<file path="src/rtl/shared_arb_pkg.sv">
// shared_arb_pkg: owner encodings, tag format and default depth for the shared-resource arbiter
package shared_arb_pkg;
    localparam logic OWNER_P1 = 1'b0;
    localparam logic OWNER_P2 = 1'b1;
    localparam int DEPTH_DEF = 4;
    typedef struct packed {
        logic owner;
        logic kill;
    } tag_t;
endpackage

</file>
<file path="src/rtl/arb_tag_fifo.sv">
// arb_tag_fifo: in-order owner tags of outstanding requests with per-owner broadcast kill
module arb_tag_fifo
    import shared_arb_pkg::*;
#(
    parameter int DEPTH = DEPTH_DEF
) (
    input  logic clk,
    input  logic reset,
    input  logic push,
    input  logic push_owner,
    input  logic pop,
    input  logic kill_p1,
    input  logic kill_p2,
    output tag_t head,
    output logic full,
    output logic empty
);
    localparam int AW = $clog2(DEPTH);
    tag_t mem [DEPTH];
    logic [AW-1:0] wr, rd;
    logic [AW:0] count;
    assign head = mem[rd];
    assign full = count == (AW+1)'(DEPTH);
    assign empty = count == '0;
    // kill marks every tag of a flushing owner; a fresh push always starts live
    always_ff @(posedge clk or posedge reset) begin
        if (reset) begin
            wr <= '0;
            rd <= '0;
            count <= '0;
            for (int i = 0; i < DEPTH; i++) mem[i] <= '0;
        end else begin
            for (int i = 0; i < DEPTH; i++)
                if ((mem[i].owner == OWNER_P1) ? kill_p1 : kill_p2) mem[i].kill <= 1'b1;
            if (push) begin
                mem[wr] <= '{owner: push_owner, kill: 1'b0};
                wr <= wr + AW'(1);
            end
            if (pop) rd <= rd + AW'(1);
            count <= count + (AW+1)'(push) - (AW+1)'(pop);
        end
    end
endmodule

</file>
<file path="src/rtl/shared_resource_arbiter.sv">
// shared_resource_arbiter: round-robin merge of two pipelines onto one resource with tagged response return
module shared_resource_arbiter
    import shared_arb_pkg::*;
#(
    parameter int DW = 32,
    parameter int DEPTH = DEPTH_DEF
) (
    input  logic          clk,
    input  logic          reset,
    input  logic [DW-1:0] req_data_1,
    input  logic          req_valid_1,
    input  logic          req_flush_1,
    output logic          req_stall_1,
    output logic [DW-1:0] rsp_data_1,
    output logic          rsp_valid_1,
    input  logic          rsp_stall_1,
    input  logic [DW-1:0] req_data_2,
    input  logic          req_valid_2,
    input  logic          req_flush_2,
    output logic          req_stall_2,
    output logic [DW-1:0] rsp_data_2,
    output logic          rsp_valid_2,
    input  logic          rsp_stall_2,
    output logic [DW-1:0] res_data,
    output logic          res_valid,
    input  logic          res_stall,
    input  logic [DW-1:0] res_rsp_data,
    input  logic          res_rsp_valid,
    output logic          res_rsp_stall,
    output logic          err_orphan
);
    logic rr_last, full, empty, slot_free, acc_1, acc_2, grant_1, live, own_stall, pop;
    tag_t head;
    arb_tag_fifo #(.DEPTH(DEPTH)) u_fifo (
        .clk(clk),
        .reset(reset),
        .push(acc_1 | acc_2),
        .push_owner(acc_1 ? OWNER_P1 : OWNER_P2),
        .pop(pop),
        .kill_p1(req_flush_1),
        .kill_p2(req_flush_2),
        .head(head),
        .full(full),
        .empty(empty)
    );
    // grant selection and response routing; full is a registered check so a same-cycle pop never frees a slot
    always_comb begin
        slot_free = !res_valid | !res_stall;
        grant_1 = req_valid_1 & !req_flush_1 & (!(req_valid_2 & !req_flush_2) | rr_last == OWNER_P2);
        acc_1 = slot_free & !full & grant_1;
        acc_2 = slot_free & !full & !grant_1 & req_valid_2 & !req_flush_2;
        req_stall_1 = req_valid_1 & !acc_1;
        req_stall_2 = req_valid_2 & !acc_2;
        live = res_rsp_valid & !empty & !head.kill &
               !((head.owner == OWNER_P1) ? req_flush_1 : req_flush_2);
        own_stall = (head.owner == OWNER_P1) ? rsp_stall_1 : rsp_stall_2;
        rsp_valid_1 = live & head.owner == OWNER_P1;
        rsp_valid_2 = live & head.owner == OWNER_P2;
        rsp_data_1 = rsp_valid_1 ? res_rsp_data : '0;
        rsp_data_2 = rsp_valid_2 ? res_rsp_data : '0;
        res_rsp_stall = live & own_stall;
        pop = res_rsp_valid & !empty & !(live & own_stall);
    end
    // output request register, round-robin history and sticky orphan flag
    always_ff @(posedge clk or posedge reset) begin
        if (reset) begin
            res_valid <= 1'b0;
            res_data <= '0;
            rr_last <= OWNER_P2;
            err_orphan <= 1'b0;
        end else begin
            if (acc_1 | acc_2) begin
                res_valid <= 1'b1;
                res_data <= acc_1 ? req_data_1 : req_data_2;
                rr_last <= acc_1 ? OWNER_P1 : OWNER_P2;
            end else if (slot_free) begin
                res_valid <= 1'b0;
            end
            if (res_rsp_valid & empty) err_orphan <= 1'b1;
        end
    end
endmodule

</file>
<file path="config.mk">
export PLATFORM = ihp-sg13g2
export DESIGN_NAME = shared_resource_arbiter
export DESIGN_NICKNAME = d
export VERILOG_FILES = /design/src/rtl/shared_arb_pkg.sv /design/src/rtl/arb_tag_fifo.sv /design/src/rtl/shared_resource_arbiter.sv
export SDC_FILE = /design/constraint.sdc
export NUM_CORES = 1
export LEC_CHECK = 0
export ABC_AREA = 1
export BUFFER_PORTS_ARGS = -buffer_cell sg13g2_buf_2
export CAP_MARGIN = 5
export CORE_UTILIZATION = 40
export DETAILED_ROUTE_END_ITERATION = 7
export PLACE_DENSITY = 0.75
export SETUP_SLACK_MARGIN = 0.1
export SKIP_CTS_REPAIR_TIMING = 1
export SYNTH_ARGS = -nofsm -noshare
export SYNTH_HDL_FRONTEND = slang
export SYNTH_SLANG_ARGS = --single-unit
</file>
<file path="constraint.sdc">
create_clock -name clk -period 1.4 [get_ports clk]
set_input_delay 0.21 -clock clk [delete_from_list [all_inputs] [get_ports clk]]
set_output_delay 0.21 -clock clk [all_outputs]
set_load 0.01 [all_outputs]
</file>
After elaboration in Yosys (flattened, before gate mapping)
Cells that the tools add are included.
W data, S select, Z words.
- add/sub/neg operators: 4
- $lt $le $gt $ge: 3
- eq/ne operators: 1
- mux-type cells: 23
- bitwise operators: 24
- reductions and logical operators: 16
- operators with widths (cell ; count):
    $mux W32 ; 3
    $and A1 B1 Y1 ; 18
    $logic_not A1 Y1 ; 13
    $mux W1 ; 13
    $bwmux W8 ; 1
    $mux W7 ; 1
    $ge A3 B3 Y1 const B ; 2
    $mux W2 ; 3
    $not A2 Y3 ; 2
    $add A2 B1 Y2 const B ; 2
    $bmux W2 S2 ; 1
    $demux W2 S2 ; 1
    $add A3 B1 Y3 ; 1
    $eq A3 B3 Y1 const B ; 1
    $logic_not A3 Y1 ; 1
    $lt A3 B1 Y1 const B ; 1
    $or A1 B1 Y1 ; 3
    $sub A3 B1 Y3 ; 1
    $reduce_bool A2 Y1 ; 1
    $logic_and A1 B1 Y1 ; 1
    $not A1 Y1 ; 1
- bits in registers: 50
- input port bits: 106
- word-level logic and storage cells: 86

Longest topological paths before layout
Gate-level depths: netlist of the first run.
- word-level depth: 12
- depth in mapped cells: 15

By module
Synthesis of the first run repeated with hierarchy kept, for this count alone.
- cell total of the unflattened synthesis: 505
- area total of the unflattened synthesis: 6054.6 um^2
- modules (own cells, without submodules) (module ; times used ; cells each ; area each (um^2) ; seq. area each (um^2)):
    shared_resource_arbiter ; 1 ; 423 ; 4721.1 ; 1714.6
    arb_tag_fifo ; 1 ; 82 ; 1333.5 ; 734.8

Worst setup path after synthesis of the first run
No wires, ideal clock.
- path type: reg2reg
- start point: reg u_fifo.rd[0]
- end point: reg u_fifo.count[2]
- arrival time: 1.097 ns
- required time: 1.282 ns
- slack: 0.185 ns
- cell stages (with the launch flop): 15
- path buffers: 0
- clock period less this slack: 1.215 ns
- path through: dfrbpq_1 inv_4 nand2_1 nand3_1 nand2_1 nor2b_1 nand3_1 nand3_1 nor2b_2 nor2b_1 nor2_1 nand2_2 nand2_1 nand2_1 nand2_1
- longest elaborated chain between the ends: 11
- RTL lines (element ; RTL line ; text):
    start: declaration ; arb_tag_fifo.sv:20 ; logic [AW-1:0] wr, rd;
    start signal: assignment ; arb_tag_fifo.sv:39 ; if (pop) rd <= rd + AW'(1);
    $not A2 Y3 (not written as such) * ; arb_tag_fifo.sv:22 ; assign head = mem[rd];
    $bmux W2 S2 * ; arb_tag_fifo.sv:22 ;
    $mux W2 (not written as such) * (2 in a row) ; arb_tag_fifo.sv:22 ;
    $logic_not A1 Y1 or $mux W1 (tied branches) ; shared_resource_arbiter.sv:54, shared_resource_arbiter.sv:55 ;
    $and A1 B1 Y1 or $logic_not A1 Y1 (tied branches) ; shared_resource_arbiter.sv:54, shared_resource_arbiter.sv:55 ;
    $and A1 B1 Y1 ; shared_resource_arbiter.sv:54 ; live = res_rsp_valid & !empty & !head.kill &
    $and A1 B1 Y1 * ; shared_resource_arbiter.sv:62 ; pop = res_rsp_valid & !empty & !(live & own_stall);
    $logic_not A1 Y1 * ; shared_resource_arbiter.sv:62 ;
    $and A1 B1 Y1 * ; shared_resource_arbiter.sv:62 ;
    $sub A3 B1 Y3 * ; arb_tag_fifo.sv:40 ; count <= count + (AW+1)'(push) - (AW+1)'(pop);
    end signal: assignment ; arb_tag_fifo.sv:40 ;
    end: declaration ; arb_tag_fifo.sv:21 ; logic [AW:0] count;
Every way passes the cells marked *; elsewhere a longest branch is shown, timed or not. The select of a mux whose other input is x is not followed.
A chain may end at the register's enable or synchronous reset.

Final worst setup path of the first run
- start point: reg u_fifo.rd[0]
- end point: out rsp_data_1[30]
- longest elaborated chain between the ends: 9
- RTL lines (element ; RTL line ; text):
    $not A2 Y3 (not written as such) * ; arb_tag_fifo.sv:22 ;
    $bmux W2 S2 * ; arb_tag_fifo.sv:22 ;
    $mux W2 (not written as such) * (2 in a row) ; arb_tag_fifo.sv:22 ;
    $logic_not A1 Y1 or $mux W1 (tied branches) ; shared_resource_arbiter.sv:54, shared_resource_arbiter.sv:55 ;
    $and A1 B1 Y1 or $logic_not A1 Y1 (tied branches) ; shared_resource_arbiter.sv:54, shared_resource_arbiter.sv:55 ;
    $and A1 B1 Y1 ; shared_resource_arbiter.sv:54 ;
    $and A1 B1 Y1 * ; shared_resource_arbiter.sv:57 ; rsp_valid_1 = live & head.owner == OWNER_P1;
    $mux W32 * ; shared_resource_arbiter.sv:59 ; rsp_data_1 = rsp_valid_1 ? res_rsp_data : '0;
    end: declaration ; shared_resource_arbiter.sv:14 ; output logic [DW-1:0] rsp_data_1,
Marks and branches as above.

==> results of run 1 <==
-- metal layers --
layer	part of all wire, %	vias to the layer above	routed length [um]
Metal5	0	-	0
Metal3	47	69	7690
Metal4	1.8	0	295
Metal2	51	1596	8460
Metal1	-	1805	-
-- flip-flops by register name, indices dropped and copies added, names as in the netlist --
signal	cells
u_fifo.mem	8
res_data	32
u_fifo.count	3
res_valid	1
u_fifo.rd	2
u_fifo.wr	2
err_orphan	1
rr_last	1
-- final cells by class --
class	instances	area, sq um
inverters	85	499
clock buffers	9	131
multi-input cells	246	2380
flip-flops and latches	50	2460
fillers	628	4460
repair buffers	264	2510
clock inverters	6	32.7
-- power breakdown --
part / switching (mW) / internal [mW] / total [mW]
sequential: 0.291 / 2.81 / 3.10
combinational: 1.17 / 0.997 / 2.17
clock: 0.317 / 0.250 / 0.567
total: 1.78 / 4.06 / 5.83
-- logic make-up after synthesis --
| kind of cell | Yosys count |
|---|---|
| AND/OR/NAND/NOR | 158 |
| AO/OA/AOI/OAI | 82 |
| flip-flops | 50 |
| XOR/XNOR | 6 |
| buffers and inverters | 105 |
-- worst min path at each step --
stage,start,endpoint,cells after the start
3_3_place_gp,err_orphan$_DFFE_PP0P_,err_orphan$_DFFE_PP0P_,1
6_report,req_data_1[24],res_data[24]$_DFFE_PP0P_,3
3_5_place_dp,err_orphan$_DFFE_PP0P_,err_orphan$_DFFE_PP0P_,1
5_1_grt,req_data_1[18],res_data[18]$_DFFE_PP0P_,3
2_1_floorplan,u_fifo.mem[1]$_DFFE_PP0P_,u_fifo.mem[0]$_DFF_PP0_,2
4_1_cts,req_data_1[23],res_data[23]$_DFFE_PP0P_,3
-- stage by stage --
stage | setup slack, ns | util, %
floorplan | 0.108 | -
global placement | 0.124 | 58.5
detailed placement | 0.0592 | 58.5
CTS | -0.214 | 59.8
global route | -0.167 | 64.2
finish | -0.0629 | 64.2
-- worst register-to-register path, stage by stage (launching register included) --
cell and delay, ns:
sg13g2_dfrbpq_2 0.23, sg13g2_inv_4 0.04, sg13g2_nand2_1 0.05, sg13g2_nand3_1 0.13, sg13g2_nand2_1 0.08, sg13g2_nor2b_2 0.04
sg13g2_nand3_1 0.05, sg13g2_buf_2 0.08, sg13g2_buf_1 0.07, sg13g2_nand4_1 0.15, sg13g2_a21oi_2 0.15, sg13g2_nand2_2 0.09
sg13g2_nand2_2 0.04, sg13g2_nand2_2 0.04, sg13g2_nand2_1 0.03
-- cell usage after synthesis --
| library cell | instances |
|---|---|
| sg13g2_a21o_1 | 1 |
| sg13g2_a21oi_1 | 10 |
| sg13g2_buf_4 | 1 |
| sg13g2_nor3_2 | 1 |
| sg13g2_a22oi_1 | 33 |
| sg13g2_nor2b_1 | 5 |
| sg13g2_nand2_2 | 2 |
| sg13g2_buf_8 | 1 |
| sg13g2_nand3_1 | 10 |
| sg13g2_dfrbpq_1 | 50 |
| sg13g2_xor2_1 | 1 |
| sg13g2_xnor2_1 | 5 |
| sg13g2_a21oi_2 | 2 |
| sg13g2_nor2b_2 | 1 |
| sg13g2_inv_1 | 81 |
| sg13g2_nor3_1 | 3 |
| sg13g2_buf_1 | 18 |
| sg13g2_nor2_1 | 72 |
| sg13g2_inv_2 | 3 |
| sg13g2_and2_1 | 3 |
| sg13g2_nor2_2 | 3 |
| sg13g2_inv_4 | 1 |
| sg13g2_o21ai_1 | 36 |
| sg13g2_nand4_1 | 1 |
| sg13g2_nand2_1 | 55 |
| sg13g2_nand2b_1 | 2 |
==> out/summary.txt, run 1 <==
status = finished, violations left
violations in the final reports = setup timing
number of rows created at floorplan = 29
proportion of synthesized area in mux cells = 0%
number of antenna violations at the first check in global routing = 0
source of the worst register-to-register timing path = u_fifo.rd[0]$_DFFE_PP0P_
final layout net count = 762
CTS tree = built
detailed-routing iteration count for the pre-antenna-repair pass = 4
height of the die = 149 um
cell area after placement = 7300 sq um
max frequency = 684 MHz
Max Buffers Root-to-Sink = 2
Tcrit/Tclk final = 104%
Avg WL per Cell = 24.9 um
global-route track usage on Metal2 = 20.9%
x dimension of the die = 149 um
Tap Cells = 0
sequential cell area fraction in the yosys report = 46.9%
Metal3 demand-to-capacity share in global routing = 15.9%
count of state elements after synthesis = 50
GP Congestion = 0.599
simple-gate share of the synthesized area = 23.5%
DIE AREA = 22300 sq um
Detailed Place HPWL = 13.3 mm
crit path to = rsp_data_1[30]
wire length of the first global-routing pass = 23.1 mm
number of synthesis warnings = 1
Final Slew Violations = 0
Placed Instances = 633
number of distinct library cell variants in the gate-level netlist after synthesis = 26
Crit path arrival time = 1.25 ns
post-route setup TNS = -1.02 ns
gr usage total = 9.09%
total count of hold-check failures in the final report = 0
first-iteration detailed-routing DRC count = 176
non-filler cells, final = 660
Worst slew margin = 91.1%
ordered cell list for the critical path = inv_4 > nand2_1 > nand3_1 > a21oi_2 > and2_2 > inv_4 > buf_8 > nor2_1 > buf_2
total of max-cap violations = 0
GRT overflow = 0
WHS = 0.149 ns
area grow syn2layout = 53.3%
Final ANT Viol Nets = 0
PnR Total Power = 5.83 mW
critical path launch point type = register
syn nets = 507
Final min period = 1.46 ns
areal power density over the cells = 728 nW/um^2
final worst-path setup slack = -0.0629 ns
cell family with most CP delay = simple AND/OR/NAND/NOR gates
pin count of the biggest net entering global routing = 9
total DRC errors in the routed layout = 0
critical path endpoint category = output port
Post-Syn Area per Cell = 13.0 sq um
count of buffer and inverter cells on the critical path = 4
core outline area = 12500 sq um
total clock buffers created by CTS = 9
post-route standard cell area excluding fillers = 8010 sq um
Post-Synthesis Cell Area = 5220 sq um
dominant cell type by area after synthesis = sg13g2_dfrbpq_1
CTS clock-pin slew for the worst setup and hold paths = 0.05 ns
share of Yosys cell area claimed by the top area cell type = 46.9%
total clock sinks = 50
effective utilization at floorplan = 41.9%
fraction of final layout cells sized beyond drive strength 1 = 49.2%
cell occurring most often along the worst timing path = sg13g2_inv_4
num ports = 209
Crit. Startpoint = u_fifo.rd[0]$_DFFE_PP0P_
critical register-to-register path endpoint = u_fifo.count[2]$_DFF_PP0_
Leakage = 346 nW
vias per std cell = 5.26
required time worst endpoint = 1.19 ns
Worst IR Drop VDD = 8.33 mV
clock insertion delay at the later pin of the skew report = 0.23 ns
largest stage delay on the critical path = 0.23 ns
XOR/XNOR share of the synthesized area = 1.67%
RSZ-0062 raised after global routing = yes
root buffer selected by CTS = sg13g2_buf_4
most common cell after layout, fill and taps aside = sg13g2_buf_2
Vias = 3470
main combinational cell family by area after synthesis = simple AND/OR/NAND/NOR gates
Setup Crit Path Kind = register to output port
Reg2Reg Depth = 14
synthesized instance count = 401
most used routing layer in global routing = Metal2
setup-violating endpoint count in the final report = 60
synthesized-area fraction occupied by ao, oa, aoi and oai cells = 15.7%
maximum level of the CTS H-tree = 3
Stages on worst setup path = 9
Max stage delay cell, worst path = sg13g2_dfrbpq_2
global-route track usage on Metal4 = 0.0414%
transition time of the tightest slew-check pin = 0.224 ns
antenna cell count = 0
pins over their fanout limit = 0
leading cell types in the layout, fill and taps excluded = sg13g2_buf_2 (215), sg13g2_inv_1 (83), sg13g2_nor2_2 (57)
clock tree skew after final layout = 0.00601 ns
via count of the first global-routing pass = 3506
Post-Route WL = 16.4 mm
Max Fanout on Critical Path = 8
input/output buffers = 208
type of the tightest min-delay check = input pin to register
Register-to-Register Setup Slack = 0.03 ns
top area cells in the synthesized netlist = sg13g2_dfrbpq_1 (47%), sg13g2_nor2_1 (10%), sg13g2_inv_1 (8.4%)
Power figures use the tool's default switching activity.
==> run 2: changes to the inputs <==
CORE_MARGIN = 22   (was not set)
PLACE_DENSITY = 0.78   (was 0.75)
clock period = 1.2 ns   (was 1.4 ns; I/O delays follow)
==> out/summary.txt, run 2 (synthesis gave the netlist of run 1 again) <==
status = finished, violations left
violations in the final reports = setup timing
PnR Total Power = 7.42 mW (+27%)
fraction of final layout cells sized beyond drive strength 1 = 53.4% (+4.2 points)
max frequency = 694 MHz
number of flip-flops under the largest register name = 32 (unchanged)
x dimension of the die = 158 um (+6.0%)
Tcrit/Tclk final = 120%
Max Buffers Root-to-Sink = 2 (unchanged)
DIE AREA = 25000 sq um (+12%)
Max Fanout on Critical Path = 8 (unchanged)
gr usage total = 8.75% (-0.34 points)
Worst slew margin = 90.5% (-0.56 points)
RSZ-0062 raised after global routing = yes
sink of the worst hold path = res_data[3]$_DFFE_PP0P_
Register-to-Register Setup Slack = -0.16 ns (-0.19 ns)
Worst IR Drop VDD = 6.87 mV (-18%)
input/output buffers = 208 (unchanged)
final layout net count = 808 (+6.0%)
Final ANT Viol Nets = 0 (unchanged)
Tap Cells = 0 (unchanged)
Avg WL per Cell = 27.0 um (+8.2%)
transition time of the tightest slew-check pin = 0.238 ns (+0.0139 ns)
effective utilization at floorplan = 40.5% (-1.4 points)
Regs by FF count = res_data x32, u_fifo.mem x8, u_fifo.count x3
area grow syn2layout = 75.0%
type of the tightest min-delay check = input pin to register
areal power density over the cells = 812 nW/um^2 (+12%)
WHS = 0.120 ns (-0.0289 ns)
Detailed Place HPWL = 14.6 mm (+10%)
Final Slew Violations = 0 (unchanged)
final worst-path setup slack = -0.242 ns (-0.179 ns)
Hold Startpoint = req_data_1[3]
Vias = 3783 (+9.0%)
source of the worst register-to-register timing path = u_fifo.rd[0]$_DFFE_PP0P_
total length of routed Metal3 wires = 8.66 mm (+13%)
post-route standard cell area excluding fillers = 9140 sq um (+14%)
critical path endpoint category = output port
total DRC errors in the routed layout = 0 (unchanged)
core outline area = 12900 sq um (+3.4%)
antenna cell count = 0 (unchanged)
required time worst endpoint = 1.02 ns (-0.17 ns)
Worst Hold Depth = 3 (unchanged)
number of rows created at floorplan = 30 (+3.4%)
leading cell types in the layout, fill and taps excluded = sg13g2_buf_2 (221), sg13g2_inv_1 (79), sg13g2_nor2_2 (64)
pin count of the biggest net entering global routing = 9 (unchanged)
GRT overflow = 0 (unchanged)
total clock sinks = 50 (unchanged)
register with the most flip-flops = res_data
maximum level of the CTS H-tree = 3 (unchanged)
Crit path arrival time = 1.26 ns (about the same)
GP Congestion = 0.621 (+3.8%)
Metal2 wire length = 9.59 mm (+13%)
Post-Route WL = 19.0 mm (+16%)
pins over their fanout limit = 0 (unchanged)
number of antenna violations at the first check in global routing = 0 (unchanged)
height of the die = 158 um (+6.0%)
clock tree skew after final layout = 0.00580 ns (-0.000203 ns)
first-iteration detailed-routing DRC count = 223 (+27%)
Final min period = 1.44 ns
clock insertion delay at the later pin of the skew report = 0.23 ns (about the same)
Reg2Reg Depth = 14 (unchanged)
Placed Instances = 658 (+3.9%)
wire length of the first global-routing pass = 24.3 mm (+5.2%)
sum of Metal4 wire segment lengths after detailed routing = 789 um (+170%)
num ports = 209 (unchanged)
filler instances = 607 (-3.3%)
root buffer selected by CTS = sg13g2_buf_4
total count of hold-check failures in the final report = 0 (unchanged)
total clock buffers created by CTS = 9 (unchanged)
critical path launch point type = register
setup-violating endpoint count in the final report = 104 (+73%)
total of max-cap violations = 0 (unchanged)
vias per std cell = 5.36 (+1.9%)
critical register-to-register path endpoint = u_fifo.count[2]$_DFF_PP0_
Leakage = 321 nW (-7.3%)
CTS tree = built
most common cell after layout, fill and taps aside = sg13g2_buf_2
non-filler cells, final = 706 (+7.0%)
detailed-routing iteration count for the pre-antenna-repair pass = 4 (unchanged)
cell area after placement = 7590 sq um (+4.0%)
Setup Crit Path Kind = register to output port
via count of the first global-routing pass = 3589 (+2.4%)
CTS clock-pin slew for the worst setup and hold paths = 0.05 ns (about the same)
-- run 2: how the worst max path moves through the flow --
stage	startpoint	endpoint	slack, ns	cells after the start
2_1_floorplan	req_flush_2	u_fifo.count[2]$_DFF_PP0_	0.02	14
3_3_place_gp	req_flush_2	res_data[1]$_DFFE_PP0P_	-0.01	11
3_5_place_dp	u_fifo.rd[0]$_DFFE_PP0P_	u_fifo.count[2]$_DFF_PP0_	-0.08	12
4_1_cts	u_fifo.rd[1]$_DFFE_PP0P_	rsp_data_2[30]	-0.32	9
5_1_grt	u_fifo.rd[0]$_DFFE_PP0P_	rsp_data_2[23]	-0.30	8
6_report	u_fifo.rd[0]$_DFFE_PP0P_	rsp_data_2[23]	-0.24	8
-- run 2: metrics by stage --
step / TNS, ns / setup slack [ns] / utilization (%)
after floorplan: 0 / 0.0192 / -
after CTS: -16.78 / -0.321 / 60.1
after global placement: -0.0840 / -0.0120 / 58.8
after detailed placement: -0.915 / -0.0812 / 58.8
final: -15.24 / -0.242 / 70.8
after global routing: -23.45 / -0.302 / 70.8
-- run 2: where the power goes --
part | switching, mW | internal (mW) | total [mW]
registers | 0.343 | 3.28 | 3.62
clock network | 0.368 | 0.292 | 0.659
logic | 1.54 | 1.60 | 3.14
-- run 2: cell type report --
class,count,area (sq um),share of cell area [%]
timing repair buffer,310,3560,38.9
sequential,50,2460,26.9
multi-input combinational,246,2440,26.7
inverter,85,521,5.70
clock buffer,9,131,1.43
clock inverter,6,32.7,0.357
-- run 2: metal layers --
metal	share of wire (%)	track usage, %
Metal5	0.016	0
Metal2	50	20.5
Metal4	4.1	0
Metal3	45	15.1
-- run 2: worst max-delay path: stages (launching register included) --
cell and delay, ns:
sg13g2_dfrbpq_2 0.22, sg13g2_buf_1 0.09, sg13g2_nand3_1 0.11, sg13g2_a21oi_2 0.13, sg13g2_and2_2 0.17, sg13g2_inv_8 0.06
sg13g2_buf_2 0.09, sg13g2_nor2_1 0.06, sg13g2_buf_2 0.10
==> run 3: changes to the inputs <==
PLACE_DENSITY = 0.82   (was 0.78)
==> out/summary.txt, run 3 (synthesis gave the netlist of run 1 again) <==
status = finished, violations left
violations in the final reports = setup timing
total clock buffers created by CTS = 9 (unchanged)
Final ANT Viol Nets = 0 (unchanged)
sum of Metal4 wire segment lengths after detailed routing = 632 um (-20%)
x dimension of the die = 158 um (unchanged)
pin count of the biggest net entering global routing = 9 (unchanged)
GP Congestion = 0.625 (+0.64%)
count of buffer and inverter cells on the critical path = 5 (+1)
RSZ-0062 raised after global routing = yes
Crit path arrival time = 1.26 ns (about the same)
WHS = 0.116 ns (-0.00413 ns)
Final Slew Violations = 0 (unchanged)
type of the tightest min-delay check = input pin to register
clock tree skew after final layout = 0.00659 ns (+0.000790 ns)
PnR Total Power = 7.36 mW (-0.80%)
number of flip-flops under the largest register name = 32 (unchanged)
maximum level of the CTS H-tree = 3 (unchanged)
register with the most flip-flops = res_data
num ports = 209 (unchanged)
vias per std cell = 5.22 (-2.6%)
root buffer selected by CTS = sg13g2_buf_4
first-iteration detailed-routing DRC count = 219 (-1.8%)
clock insertion delay at the later pin of the skew report = 0.23 ns (about the same)
critical path endpoint category = output port
Placed Instances = 660 (+0.30%)
critical path launch point type = register
antenna cell count = 0 (unchanged)
area grow syn2layout = 68.9%
largest stage delay on the critical path = 0.23 ns (about the same)
gr usage total = 8.77% (+0.020 points)
source of the worst register-to-register timing path = u_fifo.rd[0]$_DFFE_PP0P_
Register-to-Register Setup Slack = -0.23 ns (-0.07 ns)
Worst Hold Depth = 3 (unchanged)
core outline area = 12900 sq um (unchanged)
most common cell after layout, fill and taps aside = sg13g2_buf_2
Leakage = 341 nW (+6.2%)
areal power density over the cells = 835 nW/um^2 (+2.8%)
Metal2 wire length = 9.05 mm (-5.7%)
Max stage delay cell, worst path = sg13g2_dfrbpq_2
Max Fanout on Critical Path = 7 (-1)
total DRC errors in the routed layout = 0 (unchanged)
Max Buffers Root-to-Sink = 2 (unchanged)
non-filler cells, final = 700 (-0.85%)
final layout net count = 802 (-0.74%)
Detailed Place HPWL = 14.7 mm (+0.73%)
ordered cell list for the critical path = inv_4 > nand2_2 > nand3_1 > a21oi_2 > and2_1 > inv_2 > buf_8 > buf_16 > nor2_2 > buf_2
via count of the first global-routing pass = 3657 (+1.9%)
Worst IR Drop VDD = 12.0 mV (+74%)
number of rows created at floorplan = 30 (unchanged)
required time worst endpoint = 1.02 ns (about the same)
pins over their fanout limit = 0 (unchanged)
effective utilization at floorplan = 40.5% (unchanged)
setup-violating endpoint count in the final report = 80 (-23%)
Setup Crit Path Kind = register to output port
Final min period = 1.44 ns (-0.00351 ns)
transition time of the tightest slew-check pin = 0.214 ns (-0.0245 ns)
max frequency = 695 MHz (+0.24%)
Regs by FF count = res_data x32, u_fifo.mem x8, u_fifo.count x3
critical register-to-register path endpoint = u_fifo.count[1]$_DFF_PP0_
total length of routed Metal3 wires = 8.86 mm (+2.3%)
post-route standard cell area excluding fillers = 8820 sq um (-3.5%)
number of antenna violations at the first check in global routing = 0 (unchanged)
CTS tree = built
total of max-cap violations = 0 (unchanged)
height of the die = 158 um (unchanged)
Reg2Reg Depth = 13 (-1)
wire length of the first global-routing pass = 24.3 mm (about the same)
post-layout utilization of the core = 68.4% (-2.5 points)
DIE AREA = 25000 sq um (unchanged)
final worst-path setup slack = -0.238 ns (+0.00351 ns)
sink of the worst hold path = res_data[25]$_DFFE_PP0P_
Vias = 3654 (-3.4%)
fraction of final layout cells sized beyond drive strength 1 = 50.7% (-2.7 points)
Tap Cells = 0 (unchanged)
Tcrit/Tclk final = 120% (-0.29 points)
cell family with most CP delay = buffers and inverters
cell area after placement = 7600 sq um (+0.14%)
Avg WL per Cell = 26.5 um (-1.8%)
Hold Startpoint = req_data_1[25]
pre-CTS worst setup slack = -0.0909 ns (-0.00976 ns)
total clock sinks = 50 (unchanged)
Worst slew margin = 91.5% (+0.98 points)
Stages on worst setup path = 10 (+2)
leading cell types in the layout, fill and taps excluded = sg13g2_buf_2 (227), sg13g2_inv_1 (80), sg13g2_dfrbpq_1 (46)
GRT overflow = 0 (unchanged)
detailed-routing iteration count for the pre-antenna-repair pass = 4 (unchanged)
total count of hold-check failures in the final report = 0 (unchanged)
Post-Route WL = 18.5 mm (-2.7%)
CTS clock-pin slew for the worst setup and hold paths = 0.05 ns (about the same)
post-route setup TNS = -13.64 ns (+1.60 ns)
input/output buffers = 208 (unchanged)
run 3: metal layers:
metal	GRT usage, %	vias up	share of wire, %
Metal5	0	-	0
Metal2	20.4	1656	49
Metal1	-	1886	-
Metal4	0	0	3.4
Metal3	15.2	112	48
run 3: area by class of cell:
cell class / instances / area (sq um)
clock buffers: 9 / 131
clock inverters: 6 / 32.7
fillers: 598 / 4080
inverters: 85 / 497
multi-input cells: 246 / 2360
flip-flops and latches: 50 / 2460
repair buffers: 304 / 3350
run 3: worst max path at each step:
stage | startpoint | to | slack (ns)
5_1_grt | u_fifo.rd[0]$_DFFE_PP0P_ | u_fifo.count[1]$_DFF_PP0_ | -0.37
3_5_place_dp | u_fifo.rd[0]$_DFFE_PP0P_ | u_fifo.count[2]$_DFF_PP0_ | -0.09
3_3_place_gp | u_fifo.rd[1]$_DFFE_PP0P_ | rsp_data_2[16] | 0.004
4_1_cts | u_fifo.rd[0]$_DFFE_PP0P_ | rsp_data_2[16] | -0.31
2_1_floorplan | req_flush_2 | u_fifo.count[2]$_DFF_PP0_ | 0.02
6_report | u_fifo.rd[0]$_DFFE_PP0P_ | rsp_data_1[23] | -0.24
run 3: power breakdown:
part,internal (mW),switching (mW)
clock,0.291,0.364
sequential,3.28,0.339
combinational,1.56,1.53
total,5.12,2.24
run 3: worst min-delay path, delay by kind of cell:
family                 cells  cell delay [ns]
AOI/OAI and AO/OA          1             0.04
buffers and inverters      1             0.06
and+or+nand+nor            1             0.04
